### src/rtl/clock_en_ctrl_if.sv
// clock_en_ctrl_if
//   Host/debug-side bundle for the processor clock-enable controller.
//   Optional signal: cycle_cnt exists only when CLKCTL_CYCLE_CNT_EN is defined.
// Signals
//   run        host -> ctrl  level, free-run request
//   step       host -> ctrl  one-cycle pulse, single enable period from halt
//   div_req    host -> ctrl  divisor change request (rising edge captures div_val)
//   div_val    host -> ctrl  requested divisor (N-1)
//   div_ack    ctrl -> host  one-cycle pulse, new divisor in effect
//   div_cur    ctrl -> host  divisor currently in effect
//   ce_out     ctrl -> core  one-cycle clock-enable strobe
//   div_clk    ctrl -> core  toggles on every strobe (period 2N)
//   halted     ctrl -> host  high while halted
//   cycle_cnt  ctrl -> host  strobes issued (CLKCTL_CYCLE_CNT_EN only)
interface clock_en_ctrl_if #(
    parameter int DIV_W = 4
`ifdef CLKCTL_CYCLE_CNT_EN
    , parameter int CNT_W = 32
`endif
);
    logic             run;
    logic             step;
    logic             div_req;
    logic [DIV_W-1:0] div_val;
    logic             div_ack;
    logic [DIV_W-1:0] div_cur;
    logic             ce_out;
    logic             div_clk;
    logic             halted;
`ifdef CLKCTL_CYCLE_CNT_EN
    logic [CNT_W-1:0] cycle_cnt;

    modport master (
        output run, step, div_req, div_val,
        input  div_ack, div_cur, ce_out, div_clk, halted, cycle_cnt
    );
    modport slave (
        input  run, step, div_req, div_val,
        output div_ack, div_cur, ce_out, div_clk, halted, cycle_cnt
    );
`else
    modport master (
        output run, step, div_req, div_val,
        input  div_ack, div_cur, ce_out, div_clk, halted
    );
    modport slave (
        input  run, step, div_req, div_val,
        output div_ack, div_cur, ce_out, div_clk, halted
    );
`endif
endinterface

### src/rtl/clock_en_ctrl.sv
// clock_en_ctrl
//   Run/halt/step controller and programmable rate scheduler for the processor
//   clock. Issues a one-cycle enable strobe every N = div_cur+1 input cycles and
//   a toggle clock (div_clk) that flips on every strobe.
//   Optional feature macro: CLKCTL_CYCLE_CNT_EN adds the CNT_W parameter and the
//   cycle_cnt strobe counter.
// Ports
//   in_clk  input clock
//   rst     asynchronous active-high reset
//   bus     clock_en_ctrl_if.slave: run/step/divisor handshake and outputs
module clock_en_ctrl #(
    parameter int DIV_W   = 4,
    parameter int DIV_RST = 0
`ifdef CLKCTL_CYCLE_CNT_EN
    , parameter int CNT_W = 32
`endif
) (
    input  logic              in_clk,
    input  logic              rst,
    clock_en_ctrl_if.slave    bus
);

    typedef enum logic [1:0] {
        S_HALT = 2'd0,
        S_RUN  = 2'd1,
        S_STEP = 2'd2
    } state_t;

    state_t           state;
    state_t           state_nxt;
    logic [DIV_W-1:0] cnt;
    logic [DIV_W-1:0] div_cur;
    logic [DIV_W-1:0] pend_val;
    logic             pending;
    logic             req_d;
    logic             ce;
    logic             dclk;
    logic             ack;
    logic             halted_c;
    logic             terminal;
    logic             req_edge;
    logic             apply;

    // Last cycle of an enable period; the strobe itself appears one cycle later.
    assign terminal = ((state == S_RUN) || (state == S_STEP)) && (cnt == div_cur);
    assign req_edge = bus.div_req & ~req_d;
    // While halted there is no period in flight, so a pending divisor applies at once.
    assign apply    = pending & (terminal | (state == S_HALT));

    // FSM state register
    always_ff @(posedge in_clk or posedge rst) begin
        if (rst) begin
            state <= S_HALT;
        end else begin
            state <= state_nxt;
        end
    end

    // FSM next state: a running period always completes before halting.
    always_comb begin
        state_nxt = state;
        case (state)
            S_HALT: begin
                if (bus.run) begin
                    state_nxt = S_RUN;
                end else if (bus.step) begin
                    state_nxt = S_STEP;
                end
            end
            S_RUN: begin
                if (terminal && !bus.run) begin
                    state_nxt = S_HALT;
                end
            end
            S_STEP: begin
                if (terminal) begin
                    state_nxt = bus.run ? S_RUN : S_HALT;
                end
            end
            default: state_nxt = S_HALT;
        endcase
    end

    // FSM outputs
    always_comb begin
        halted_c = 1'b0;
        if (state == S_HALT) begin
            halted_c = 1'b1;
        end
    end

    // Period counter, divisor handshake and strobe generation
    always_ff @(posedge in_clk or posedge rst) begin
        if (rst) begin
            cnt     <= '0;
            req_d   <= 1'b0;
            pending <= 1'b0;
            div_cur <= DIV_W'(DIV_RST);
            ack     <= 1'b0;
            ce      <= 1'b0;
            dclk    <= 1'b0;
        end else begin
            if ((state == S_HALT) || terminal) begin
                cnt <= '0;
            end else begin
                cnt <= cnt + 1'b1;
            end

            req_d <= bus.div_req;
            // Capture and apply are mutually exclusive on pending, so an edge
            // arriving while a request is outstanding is simply dropped.
            if (apply) begin
                pending <= 1'b0;
                div_cur <= pend_val;
            end else if (req_edge && !pending) begin
                pending <= 1'b1;
            end
            ack <= apply;

            ce <= terminal;
            if (terminal) begin
                dclk <= ~dclk;
            end
        end
    end

    // Requested divisor holding register; only meaningful while pending is set.
    always_ff @(posedge in_clk) begin
        if (req_edge && !pending) begin
            pend_val <= bus.div_val;
        end
    end

`ifdef CLKCTL_CYCLE_CNT_EN
    logic [CNT_W-1:0] cycle_cnt;

    // Counted on the terminal cycle so the count moves together with ce_out.
    always_ff @(posedge in_clk or posedge rst) begin
        if (rst) begin
            cycle_cnt <= '0;
        end else if (terminal) begin
            cycle_cnt <= cycle_cnt + 1'b1;
        end
    end

    assign bus.cycle_cnt = cycle_cnt;
`endif

    assign bus.div_ack = ack;
    assign bus.div_cur = div_cur;
    assign bus.ce_out  = ce;
    assign bus.div_clk = dclk;
    assign bus.halted  = halted_c;

endmodule
### src/flat_wrapper.sv
// flat-port wrapper written by rule: the top's interface ports become plain ports
module clock_en_ctrl_flat 
#(
    parameter int DIV_W   = 4,
    parameter int DIV_RST = 0

)
  (in_clk, rst, bus_run, bus_step, bus_div_req, bus_div_val, bus_div_ack, bus_div_cur, bus_ce_out, bus_div_clk, bus_halted);
  clock_en_ctrl_if #(.DIV_W(DIV_W)) bus_i ();
  input  logic in_clk;
  input  logic rst;
  input wire logic [$bits(bus_i.run)-1:0] bus_run;
  input wire logic [$bits(bus_i.step)-1:0] bus_step;
  input wire logic [$bits(bus_i.div_req)-1:0] bus_div_req;
  input wire logic [$bits(bus_i.div_val)-1:0] bus_div_val;
  output wire logic [$bits(bus_i.div_ack)-1:0] bus_div_ack;
  output wire logic [$bits(bus_i.div_cur)-1:0] bus_div_cur;
  output wire logic [$bits(bus_i.ce_out)-1:0] bus_ce_out;
  output wire logic [$bits(bus_i.div_clk)-1:0] bus_div_clk;
  output wire logic [$bits(bus_i.halted)-1:0] bus_halted;
  assign bus_i.run = bus_run;
  assign bus_i.step = bus_step;
  assign bus_i.div_req = bus_div_req;
  assign bus_i.div_val = bus_div_val;
  assign bus_div_ack = bus_i.div_ack;
  assign bus_div_cur = bus_i.div_cur;
  assign bus_ce_out = bus_i.ce_out;
  assign bus_div_clk = bus_i.div_clk;
  assign bus_halted = bus_i.halted;
  clock_en_ctrl #(.DIV_W(DIV_W), .DIV_RST(DIV_RST)) u_core (.in_clk(in_clk), .rst(rst), .bus(bus_i));
endmodule
### config.mk
export PLATFORM = ihp-sg13g2
export DESIGN_NAME = clock_en_ctrl_flat
export DESIGN_NICKNAME = d
export VERILOG_FILES = /design/src/rtl/clock_en_ctrl_if.sv /design/src/rtl/clock_en_ctrl.sv /design/src/flat_wrapper.sv
export SDC_FILE = /design/constraint.sdc
export NUM_CORES = 1
export LEC_CHECK = 0
export BUFFER_PORTS_ARGS = -buffer_cell sg13g2_buf_2
export CORE_AREA = 18 18 81 84
export DETAILED_ROUTE_END_ITERATION = 6
export DIE_AREA = 0 0 99 102
export SLEW_MARGIN = 20
export SYNTH_ARGS = -nofsm -noshare
export SYNTH_HDL_FRONTEND = slang
export SYNTH_SLANG_ARGS = --single-unit
export TNS_END_PERCENT = 30
### constraint.sdc
create_clock -name in_clk -period 1 [get_ports in_clk]
set_input_delay 0.2 -clock in_clk [delete_from_list [all_inputs] [get_ports in_clk]]
set_output_delay 0.2 -clock in_clk [all_outputs]
set_load 0.01 [all_outputs]
==> summary.log, run 1 <==
[global_route] initial antenna violation count 0
[layout] post-route non-filler standard cell count 123
[layout] antenna cells 0
[placed_design] final weighted congestion of routability-driven global placement 0.470
[floorplan] vertical die dimension 102 µm
[sta] fin. max-slew vios 0
[worst_setup_path] crit path kind flop to output pin
[placed_design] count of placed standard cells including taps 113
[routing] Avg Vias per Cell 5.20
[sta] FMAX 1040 MHz
[pwr] largest voltage drop on the vdd net 6860 µV
[global_route] GRT overflow 0
[layout] most used cells in the layout excluding fill and tap cells 24 x sg13g2_buf_2, 12 x sg13g2_inv_1, 12 x sg13g2_dfrbpq_1, 11 x sg13g2_o21ai_1, 11 x sg13g2_buf_1
[global_route] wire length of the first global-routing pass 3.93 mm
[flow_run] maxcap violations 0
[routing] Vias 639
[floorplan] width of the chip 99 µm
[clock_network] TritonCTS clock tree built
[placed_design] number of port buffers 16
[layout] synth-to-layout area growth 22.4%
[status] outcome finished, final reports clean
[floorplan] number of placed I/O pins 17
[synth] post-synthesis area per instance 18.3 µm²
[worst_setup_path] CP max FO 7
[synth] yosys synthesis warning count 1
[sta] remaining max-slew budget at the tightest pin 91.3%
[min_path] worst min-delay path category input port to flop
[worst_setup_path] crit path DAT 0.76 ns
[floorplan] number of tapcells 0
[synth] cells after synthesis 84
[sta] setup repair after global routing missed its margin yes
[sta] TNS Setup 0 ns
[clock_network] number of hold buffers added after cts 0
[clock_network] Inserted Clock Buffers 5
[layout] final cell area excluding filler cells 1880 µm²
[clock_network] clk buf depth 2
[worst_setup_path] Data required, critical path 0.80 ns
[worst_setup_path] critical path launch point type flop
[pwr] P per Cell Area 1310 nW/µm²
[routing] post-DR wirelength/cell 20.6 µm
[clock_network] number of H-tree levels 2
[worst_setup_path] crit end category output pin
[routing] number of remaining DRC errors 0
[synth] Yosys reg bits 19
[floorplan] Core Footprint 4010 µm²
[worst_setup_path] slack of the worst reg-to-reg path 0.05 ns
[floorplan] row cnt 17
[clock_network] clock sink total 19
[layout] most common library cell in the layout ignoring fill and taps sg13g2_buf_2
[placed_design] post-DP HPWL 1.87 mm
[global_route] combined global-route utilization of all metal layers 3.83%
[sta] max-fanout violation count 0
[placed_design] pre-CTS worst setup slack 0.0261 ns
[synth] library cells used by synthesis 19
[layout] filler cell count in the final layout 238
[floorplan] DIE AREA 10100 µm²
[clock_network] clock latency on the worst-skew pair 0.19 ns
[clock_network] clock edge transition at the registers on the reported setup and hold paths 0.05 ns
[layout] Total Nets Final 133
[sta] count of endpoints failing hold in the final timing report 0
[placed_design] post-place instance area 1770 µm²
[synth] main flop type after synthesis sg13g2_dfrbpq_1
[routing] first-pass iteration count of the detailed router 4
[routing] count of routing violations after the opening detailed-route iteration 30
[global_route] pin count of the biggest net entering global routing 9
[floorplan] initial cell density of the core 38.3%
[synth] cell area after synthesis 1540 µm²
[layout] ratio of cells with drive above 1 in the final layout 28.5%
[synth] post-synthesis sequential area ratio 60.6%
[routing] antenna-violating nets left 0
[sta] Worst Max-Slew Pin Slew 0.217 ns
[sta] Fin Clk Skew 0.00566 ns
[sta] share of the clock period used by the worst path 96.1%
[sta] final setup violation count 0
[sta] Final Critical Period 0.961 ns
[sta] post-layout worst setup margin 0.0392 ns
[pwr] total leakage power 142 nW
[routing] Routed Wire Length 2.53 mm
[global_route] vias in the first global route 655
[clock_network] clock tree root driver cell sg13g2_buf_2
## final timing paths
path                                       start               endpoint  cells past startpoint
setup / recovery                 u_core.state[1]             bus_halted                      3
hold / removal                       bus_div_req           u_core.req_d                      1
setup reg to reg           u_core.bus.div_cur[0]  u_core.bus.div_cur[2]                      5
hold reg to reg               u_core.bus.div_clk     u_core.bus.div_clk                      1
max in group asynchronous                    rst  u_core.bus.div_cur[2]                      3
min in group asynchronous                    rst      u_core.bus.ce_out                      3
## synthesized netlist by cell type (3+ instances only)
library cell | instances | share of area [%]
sg13g2_nor2b_1 | 4 | 2.4
sg13g2_o21ai_1 | 11 | 6.5
sg13g2_nor2_1 | 9 | 4.3
sg13g2_nand2_1 | 5 | 2.4
sg13g2_xor2_1 | 3 | 2.8
sg13g2_inv_1 | 11 | 3.9
sg13g2_dfrbpq_1 | 19 | 61
sg13g2_a22oi_1 | 6 | 4.2
sg13g2_xnor2_1 | 6 | 5.7
## worst max-delay path, cell delays in order, from the launching register on
cell	delay, ns
sg13g2_dfrbpq_1	0.24
sg13g2_nor2_2	0.10
sg13g2_buf_1	0.13
sg13g2_buf_2	0.10
## registers in the layout, indices dropped and copies added (netlist names)
| name | flops |
|---|---|
| u_core.pend_val | 4 |
| u_core.bus.div_clk | 1 |
| u_core.pending | 1 |
| u_core.state | 2 |
| u_core.bus.div_cur | 4 |
| u_core.bus.ce_out | 1 |
| u_core.bus.div_ack | 1 |
| u_core.cnt | 4 |
| u_core.req_d | 1 |
## per-stage QoR
step / total power, mW / utilization [%] / hold slack (ns)
after floorplan: 1.93 / - / 0.232
after global placement: 2.15 / 44.2 / 0.265
after detailed placement: 2.16 / 44.2 / 0.275
after CTS: 2.43 / 45.6 / 0.0916
after global routing: 2.64 / 46.9 / 0.0739
final: 2.47 / 46.9 / 0.0984
## cell type report
type | count | area (µm²) | area share (%)
sequential | 19 | 943 | 50.1
timing repair buffer | 31 | 267 | 14.2
clock buffer | 5 | 45.4 | 2.41
multi-input combinational | 52 | 532 | 28.3
tie | 4 | 29.0 | 1.54
inverter | 11 | 59.9 | 3.18
clock inverter | 1 | 5.44 | 0.289
## logic make-up after synthesis
kind of cell | Yosys count | synth area share (%)
XOR/XNOR | 9 | 8.50
other | 1 | 0.472
AO/OA/AOI/OAI | 18 | 11.6
flip-flops | 19 | 60.6
AND/OR/NAND/NOR | 25 | 14.1
buffers and inverters | 12 | 4.84
## per-layer routing
layer,up-vias,GRT usage [%],wire [µm]
Metal1,363,-,-
Metal2,268,9.59,1410
Metal3,8,6.06,1080
Metal4,0,0,42
Metal5,-,0,0
## power by group
part           switching, mW  internal, mW  total, mW
clock                  0.153         0.102      0.255
sequential             0.104          1.41       1.52
combinational          0.362         0.337      0.700
total                  0.620          1.85       2.47
## timing repair
item / CTS / global route
gates resized for setup: 2 / 8
setup buffers: 0 / 4
cloned: 0 / 0
endpoints found under the setup margin: 2 / 11
pin swaps: 0 / 8
(Power assumes the default switching activity.)
==> run 2, diff against run 1 <==
--- a/config.mk
+++ b/config.mk
@@ -5,10 +5,12 @@
 export SDC_FILE = /design/constraint.sdc
 export NUM_CORES = 1
 export LEC_CHECK = 0
+export ABC_CLOCK_PERIOD_IN_PS = 1000
 export BUFFER_PORTS_ARGS = -buffer_cell sg13g2_buf_2
 export CORE_AREA = 18 18 81 84
 export DETAILED_ROUTE_END_ITERATION = 6
 export DIE_AREA = 0 0 99 102
+export RECOVER_POWER = 50
 export SLEW_MARGIN = 20
 export SYNTH_ARGS = -nofsm -noshare
 export SYNTH_HDL_FRONTEND = slang
==> run 2 against run 1 <==
  * Total power fell by 0.13%
  * Sequential power barely moved
  * Via count rose by 0.63%
  * Critical endpoint unchanged
  * Largest power group unchanged
==> summary.log, run 2 (synthesized netlist as in run 1, its figures left out) <==
[pwr] P per Cell Area 1320 nW/µm² [about the same]
[routing] first-pass iteration count of the detailed router 4 [unchanged]
[clock_network] clock edge transition at the registers on the reported setup and hold paths 0.05 ns [about the same]
[routing] count of routing violations after the opening detailed-route iteration 34 [+13%]
[layout] Total Nets Final 133 [unchanged]
[placed_design] post-DP HPWL 1.87 mm [unchanged]
[clock_network] TritonCTS clock tree built
[global_route] GRT overflow 0 [unchanged]
[layout] final cell area excluding filler cells 1880 µm² [-0.19%]
[sta] remaining max-slew budget at the tightest pin 91.3% [unchanged]
[worst_setup_path] crit path kind flop to output pin
[floorplan] number of tapcells 0 [unchanged]
[floorplan] initial cell density of the core 38.3% [unchanged]
[global_route] pin count of the biggest net entering global routing 9 [unchanged]
[worst_setup_path] Data required, critical path 0.80 ns [about the same]
[routing] Metal3 wire len 1.09 mm [+0.37%]
[clock_network] clock tree root driver cell sg13g2_buf_2
[floorplan] Core Footprint 4010 µm² [unchanged]
[pwr] Design Power 2.47 mW [-0.13%]
[sta] max-fanout violation count 0 [unchanged]
[layout] synth-to-layout area growth 22.2%
[layout] post-route non-filler standard cell count 123 [unchanged]
[worst_setup_path] crit path DAT 0.76 ns [about the same]
[layout] biggest registers after layout u_core.bus.div_cur (4), u_core.cnt (4), u_core.pend_val (4)
[floorplan] number of placed I/O pins 17 [unchanged]
[sta] TNS Setup 0 ns [unchanged]
[sta] Final Critical Period 0.961 ns [unchanged]
[global_route] vias in the first global route 655 [unchanged]
[sta] Fin Clk Skew 0.00566 ns [unchanged]
[routing] antenna-violating nets left 0 [unchanged]
[sta] share of the clock period used by the worst path 96.1% [unchanged]
[routing] number of remaining DRC errors 0 [unchanged]
[sta] final setup violation count 0 [unchanged]
[pwr] largest voltage drop on the vdd net 6860 µV [unchanged]
[layout] most used cells in the layout excluding fill and tap cells 22 x sg13g2_buf_2, 13 x sg13g2_buf_1, 12 x sg13g2_inv_1, 12 x sg13g2_dfrbpq_1, 11 x sg13g2_o21ai_1
[worst_setup_path] CP max FO 7 [unchanged]
[global_route] wire length of the first global-routing pass 3.93 mm [unchanged]
[routing] Avg Vias per Cell 5.23 [+0.63%]
[worst_setup_path] crit end category output pin
[sta] setup repair after global routing missed its margin yes
[routing] post-DR wirelength/cell 20.6 µm [about the same]
[status] outcome finished, final reports clean
[routing] DR top layer Metal4
[floorplan] vertical die dimension 102 µm [unchanged]
[layout] filler cell count in the final layout 237 [-0.42%]
[placed_design] count of placed standard cells including taps 113 [unchanged]
[clock_network] clock sink total 19 [unchanged]
[routing] Routed Wire Length 2.53 mm [about the same]
[layout] most common library cell in the layout ignoring fill and taps sg13g2_buf_2
[layout] antenna cells 0 [unchanged]
[sta] Worst Max-Slew Pin Slew 0.217 ns [unchanged]
[layout] area occupied by registers 943 µm² [unchanged]
[clock_network] Inserted Clock Buffers 5 [unchanged]
[layout] ratio of cells with drive above 1 in the final layout 26.8% [-1.6 points]
[global_route] initial antenna violation count 0 [unchanged]
[flow_run] maxcap violations 0 [unchanged]
[routing] Metal2 Wirelength 1.40 mm [-0.43%]
[floorplan] row cnt 17 [unchanged]
[placed_design] final weighted congestion of routability-driven global placement 0.470 [unchanged]
[clock_network] clock latency on the worst-skew pair 0.19 ns [about the same]
[worst_setup_path] critical path launch point type flop
[sta] fin. max-slew vios 0 [unchanged]
[routing] Routed Metal4 length 42 µm [unchanged]
[layout] Multi-input gate area 532 µm² [unchanged]
[routing] Vias 643 [+0.63%]
[clock_network] clk buf depth 2 [unchanged]
[global_route] combined global-route utilization of all metal layers 3.83% [unchanged]
[floorplan] DIE AREA 10100 µm² [unchanged]
[sta] FMAX 1040 MHz [unchanged]
[clock_network] number of H-tree levels 2 [unchanged]
[pwr] total leakage power 143 nW [+0.17%]
[floorplan] width of the chip 99 µm [unchanged]
[placed_design] post-place instance area 1770 µm² [unchanged]
[min_path] worst min-delay path category input port to flop
[sta] count of endpoints failing hold in the final timing report 0 [unchanged]
[placed_design] number of port buffers 16 [unchanged]
==> run 2: worst paths after layout <==
| check | startpoint | end | slack [ns] | cells past startpoint |
|---|---|---|---|---|
| setup / recovery | u_core.state[1] | bus_halted | 0.04 | 3 |
| setup reg to reg | u_core.bus.div_cur[0] | u_core.bus.div_cur[2] | 0.05 | 5 |
| min in group asynchronous | rst | u_core.bus.ce_out | 0.43 | 3 |
| hold reg to reg | u_core.bus.div_clk | u_core.bus.div_clk | 0.29 | 1 |
| max in group asynchronous | rst | u_core.bus.div_cur[2] | 0.52 | 3 |
| hold / removal | bus_div_req | u_core.req_d | 0.1 | 1 |
==> run 2: report_power, final <==
part	total (mW)	switching [mW]	internal, mW
logic	0.696	0.362	0.334
registers	1.52	0.104	1.41
clock network	0.255	0.153	0.102
total	2.47	0.619	1.85
==> run 2: routing by layer <==
layer   up-vias  global-route usage (%)
Metal1      363                       -
Metal2      272                    9.59
Metal3        8                    6.06
Metal4        0                       0
Metal5        -                       0
==> run 2: timing repair <==
action                                  CTS  global route
setup buffers                             0             4
resized for setup                         2             8
hold buffers                              0             0
pin swaps                                 0             8
endpoints found under the setup margin    2            11
==> run 2: area by class of cell <==
cell class                      instances  share of cell area, %
Clock buffer                            5                   2.42
Clock inverter                          1                  0.290
Inverter                               11                   3.19
Multi-Input combinational cell         52                   28.3
Sequential cell                        19                   50.2
Tie cell                                4                   1.55
Timing Repair Buffer                   31                   14.0
==> run 2: through the flow <==
step                      util (%)  setup slack (ns)  hold slack [ns]
after floorplan                  -            0.0710            0.232
after global placement        44.2            0.0640            0.265
after detailed placement      44.2            0.0261            0.275
after CTS                     45.6            0.0113           0.0916
after global routing          46.8           -0.0433           0.0785
final                         46.8            0.0392           0.0968
==> run 2: worst max-delay path: stages (launching register included) <==
cell             delay (ns)
sg13g2_dfrbpq_1        0.24
sg13g2_nor2_2          0.10
sg13g2_buf_1           0.13
sg13g2_buf_2           0.10
==> run 3, diff against run 2 <==
--- a/config.mk
+++ b/config.mk
@@ -5,7 +5,7 @@
 export SDC_FILE = /design/constraint.sdc
 export NUM_CORES = 1
 export LEC_CHECK = 0
-export ABC_CLOCK_PERIOD_IN_PS = 1000
+export ABC_CLOCK_PERIOD_IN_PS = 900
 export BUFFER_PORTS_ARGS = -buffer_cell sg13g2_buf_2
 export CORE_AREA = 18 18 81 84
 export DETAILED_ROUTE_END_ITERATION = 6
==> constraint.sdc (replaced) <==
create_clock -name in_clk -period 0.9 [get_ports in_clk]
set_input_delay 0.18 -clock in_clk [delete_from_list [all_inputs] [get_ports in_clk]]
set_output_delay 0.18 -clock in_clk [all_outputs]
set_load 0.01 [all_outputs]
==> run 3 against run 2 <==
  * Cell count increased by 6.5%
  * Clock power grew 27%
  * Largest cell class unchanged
  * Critical path depth increased by 2
  * The run now ends with setup timing unresolved
  * Largest power group unchanged
  * Worst hold slack got worse by 0.024 ns
==> summary.log, run 3 (synthesized netlist as in run 1, its figures left out) <==
[clock_network] number of hold buffers added after cts 0 [unchanged]
[worst_setup_path] Data required, critical path 0.98 ns [+0.18 ns]
[routing] antenna-violating nets left 0 [unchanged]
[clock_network] clk buf depth 2 [unchanged]
[layout] final cell area excluding filler cells 1940 µm² [+3.3%]
[sta] Fin Clk Skew 0.00380 ns [-0.00186 ns]
[global_route] wire length of the first global-routing pass 4.39 mm [+12%]
[min_path] beginning of the worst hold path bus_div_req
[routing] post-DR wirelength/cell 20.7 µm [+0.83%]
[clock_network] clock tree root driver cell sg13g2_buf_2
[routing] first-pass iteration count of the detailed router 4 [unchanged]
[global_route] initial antenna violation count 0 [unchanged]
[floorplan] width of the chip 99 µm [unchanged]
[flow_run] maxcap violations 0 [unchanged]
[routing] Avg Vias per Cell 5.17 [-1.1%]
[layout] post-route non-filler standard cell count 131 [+6.5%]
[worst_setup_path] startpoint of the lowest-slack register-to-register path u_core.bus.div_cur[2]
[sta] final setup violation count 7 [+7]
[worst_setup_path] CP max FO 7 [unchanged]
[status] outcome finished, violations left
[worst_setup_path] cells on worst reg2reg path 5 [unchanged]
[layout] antenna cells 0 [unchanged]
[worst_setup_path] crit path kind flop to flop
[floorplan] DIE AREA 10100 µm² [unchanged]
[placed_design] count of placed standard cells including taps 119 [+5.3%]
[pwr] largest voltage drop on the vdd net 9680 µV [+41%]
[layout] most used cells in the layout excluding fill and tap cells 22 x sg13g2_buf_2, 20 x sg13g2_buf_1, 12 x sg13g2_inv_1, 12 x sg13g2_dfrbpq_1, 11 x sg13g2_o21ai_1
[sta] FMAX 1080 MHz
[worst_setup_path] end of the worst register-to-register path u_core.state[0]
[floorplan] Core Footprint 4010 µm² [unchanged]
[status] violated checks setup timing
[floorplan] vertical die dimension 102 µm [unchanged]
[layout] synth-to-layout area growth 26.2%
[placed_design] number of port buffers 16 [unchanged]
[sta] setup repair after global routing missed its margin yes
[sta] Final Critical Period 0.929 ns
[min_path] hold-critical path depth 1 [unchanged]
[floorplan] number of placed I/O pins 17 [unchanged]
[sta] post-layout worst setup margin -0.0292 ns [-0.0684 ns]
[placed_design] post-place instance area 1840 µm² [+4.0%]
[clock_network] Inserted Clock Buffers 5 [unchanged]
[floorplan] number of tapcells 0 [unchanged]
[sta] Worst Max-Slew Pin Slew 0.215 ns [-0.00241 ns]
[clock_network] number of H-tree levels 2 [unchanged]
[min_path] hold path endpoint u_core.req_d
[global_route] combined global-route utilization of all metal layers 4.23% [+0.41 points]
[global_route] vias in the first global route 666 [+1.7%]
[layout] most common library cell in the layout ignoring fill and taps sg13g2_buf_2
[pwr] P per Cell Area 1460 nW/µm² [+11%]
[layout] final core utilization 48.4% [+1.5 points]
[worst_setup_path] critical path launch point type flop
[routing] Routed Wire Length 2.72 mm [+7.4%]
[min_path] worst min-delay path category input port to flop
[routing] Vias 677 [+5.3%]
[floorplan] row cnt 17 [unchanged]
[clock_network] clock edge transition at the registers on the reported setup and hold paths 0.06 ns [about the same]
[worst_setup_path] crit end category flop
[pwr] total leakage power 138 nW [-3.5%]
[pwr] Design Power 2.82 mW [+14%]
[sta] Final Hold Slack 0.0732 ns [-0.0236 ns]
[sta] share of the clock period used by the worst path 103%
[clock_network] clock latency on the worst-skew pair 0.19 ns [about the same]
[sta] max-fanout violation count 0 [unchanged]
[worst_setup_path] crit path DAT 1.01 ns [+0.25 ns]
[placed_design] post-DP HPWL 2.10 mm [+12%]
[placed_design] final weighted congestion of routability-driven global placement 0.471 [+0.23%]
[sta] fin. max-slew vios 0 [unchanged]
[sta] remaining max-slew budget at the tightest pin 91.4% [+0.096 points]
[worst_setup_path] slack of the worst reg-to-reg path -0.03 ns [-0.08 ns]
[routing] number of remaining DRC errors 0 [unchanged]
[layout] ratio of cells with drive above 1 in the final layout 25.2% [-1.6 points]
[clock_network] clock sink total 19 [unchanged]
[clock_network] TritonCTS clock tree built
[routing] count of routing violations after the opening detailed-route iteration 49 [+44%]
[global_route] GRT overflow 0 [unchanged]
[global_route] pin count of the biggest net entering global routing 9 [unchanged]
[floorplan] initial cell density of the core 38.3% [unchanged]
[sta] count of endpoints failing hold in the final timing report 0 [unchanged]
[layout] biggest registers after layout u_core.bus.div_cur (4), u_core.cnt (4), u_core.pend_val (4)
[layout] filler cell count in the final layout 246 [+3.8%]
[layout] Total Nets Final 139 [+4.5%]
## run 3: power by group
part	switching, mW	internal (mW)	total (mW)
clock network	0.187	0.139	0.325
logic	0.429	0.405	0.834
registers	0.101	1.56	1.67
total	0.717	2.11	2.82
## run 3: layout make-up
cell class | instances | area [µm²] | share of cell area (%)
Sequential cell | 19 | 943 | 48.6
Multi-Input combinational cell | 52 | 528 | 27.2
Timing Repair Buffer | 37 | 314 | 16.2
Clock buffer | 7 | 59.9 | 3.09
Clock inverter | 1 | 5.44 | 0.281
Inverter | 11 | 59.9 | 3.09
Tie cell | 4 | 29.0 | 1.50
## run 3: per-stage QoR
| step | setup TNS [ns] | worst slack, ns |
|---|---|---|
| floorplan | -0.00562 | -0.00562 |
| global placement | 0 | 0.0327 |
| detailed placement | -0.00539 | -0.00434 |
| CTS | -0.0313 | -0.0150 |
| global route | -1.27 | -0.133 |
| finish | -0.161 | -0.0292 |
## run 3: worst max path at each step
stage / start / end / slack, ns / depth (start not counted)
2_1_floorplan: u_core.cnt[2] / u_core.pending / -0.006 / 5
3_3_place_gp: u_core.cnt[1] / u_core.bus.div_clk / 0.03 / 5
3_5_place_dp: u_core.cnt[2] / u_core.state[0] / -0.004 / 5
4_1_cts: u_core.cnt[0] / u_core.bus.div_clk / -0.01 / 5
5_1_grt: u_core.bus.div_cur[2] / u_core.state[0] / -0.13 / 5
6_report: u_core.bus.div_cur[2] / u_core.state[0] / -0.03 / 5
## run 3: what timing repair did
| action | in CTS | in global routing |
|---|---|---|
| hold endpoints to repair | 0 | 0 |
| setup endpoints to repair | 3 | 14 |
| gates resized for setup | 1 | 2 |
| pin swaps | 4 | 6 |
| setup buffers | 1 | 3 |
## run 3: critical path, stage by stage, from the launching register on
cell             delay (ns)
sg13g2_dfrbpq_2        0.20
sg13g2_xnor2_1         0.11
sg13g2_nand4_1         0.17
sg13g2_buf_4           0.13
sg13g2_o21ai_1         0.09
sg13g2_a21o_1          0.12
## run 3: per-layer routing
metal	part of all wire (%)	wire length (µm)	GRT usage, %	up-vias
Metal4	5.8	157	0	0
Metal5	0	0	0	-
Metal2	51	1390	10.9	272
Metal3	43	1170	6.47	24
Metal1	-	-	-	381
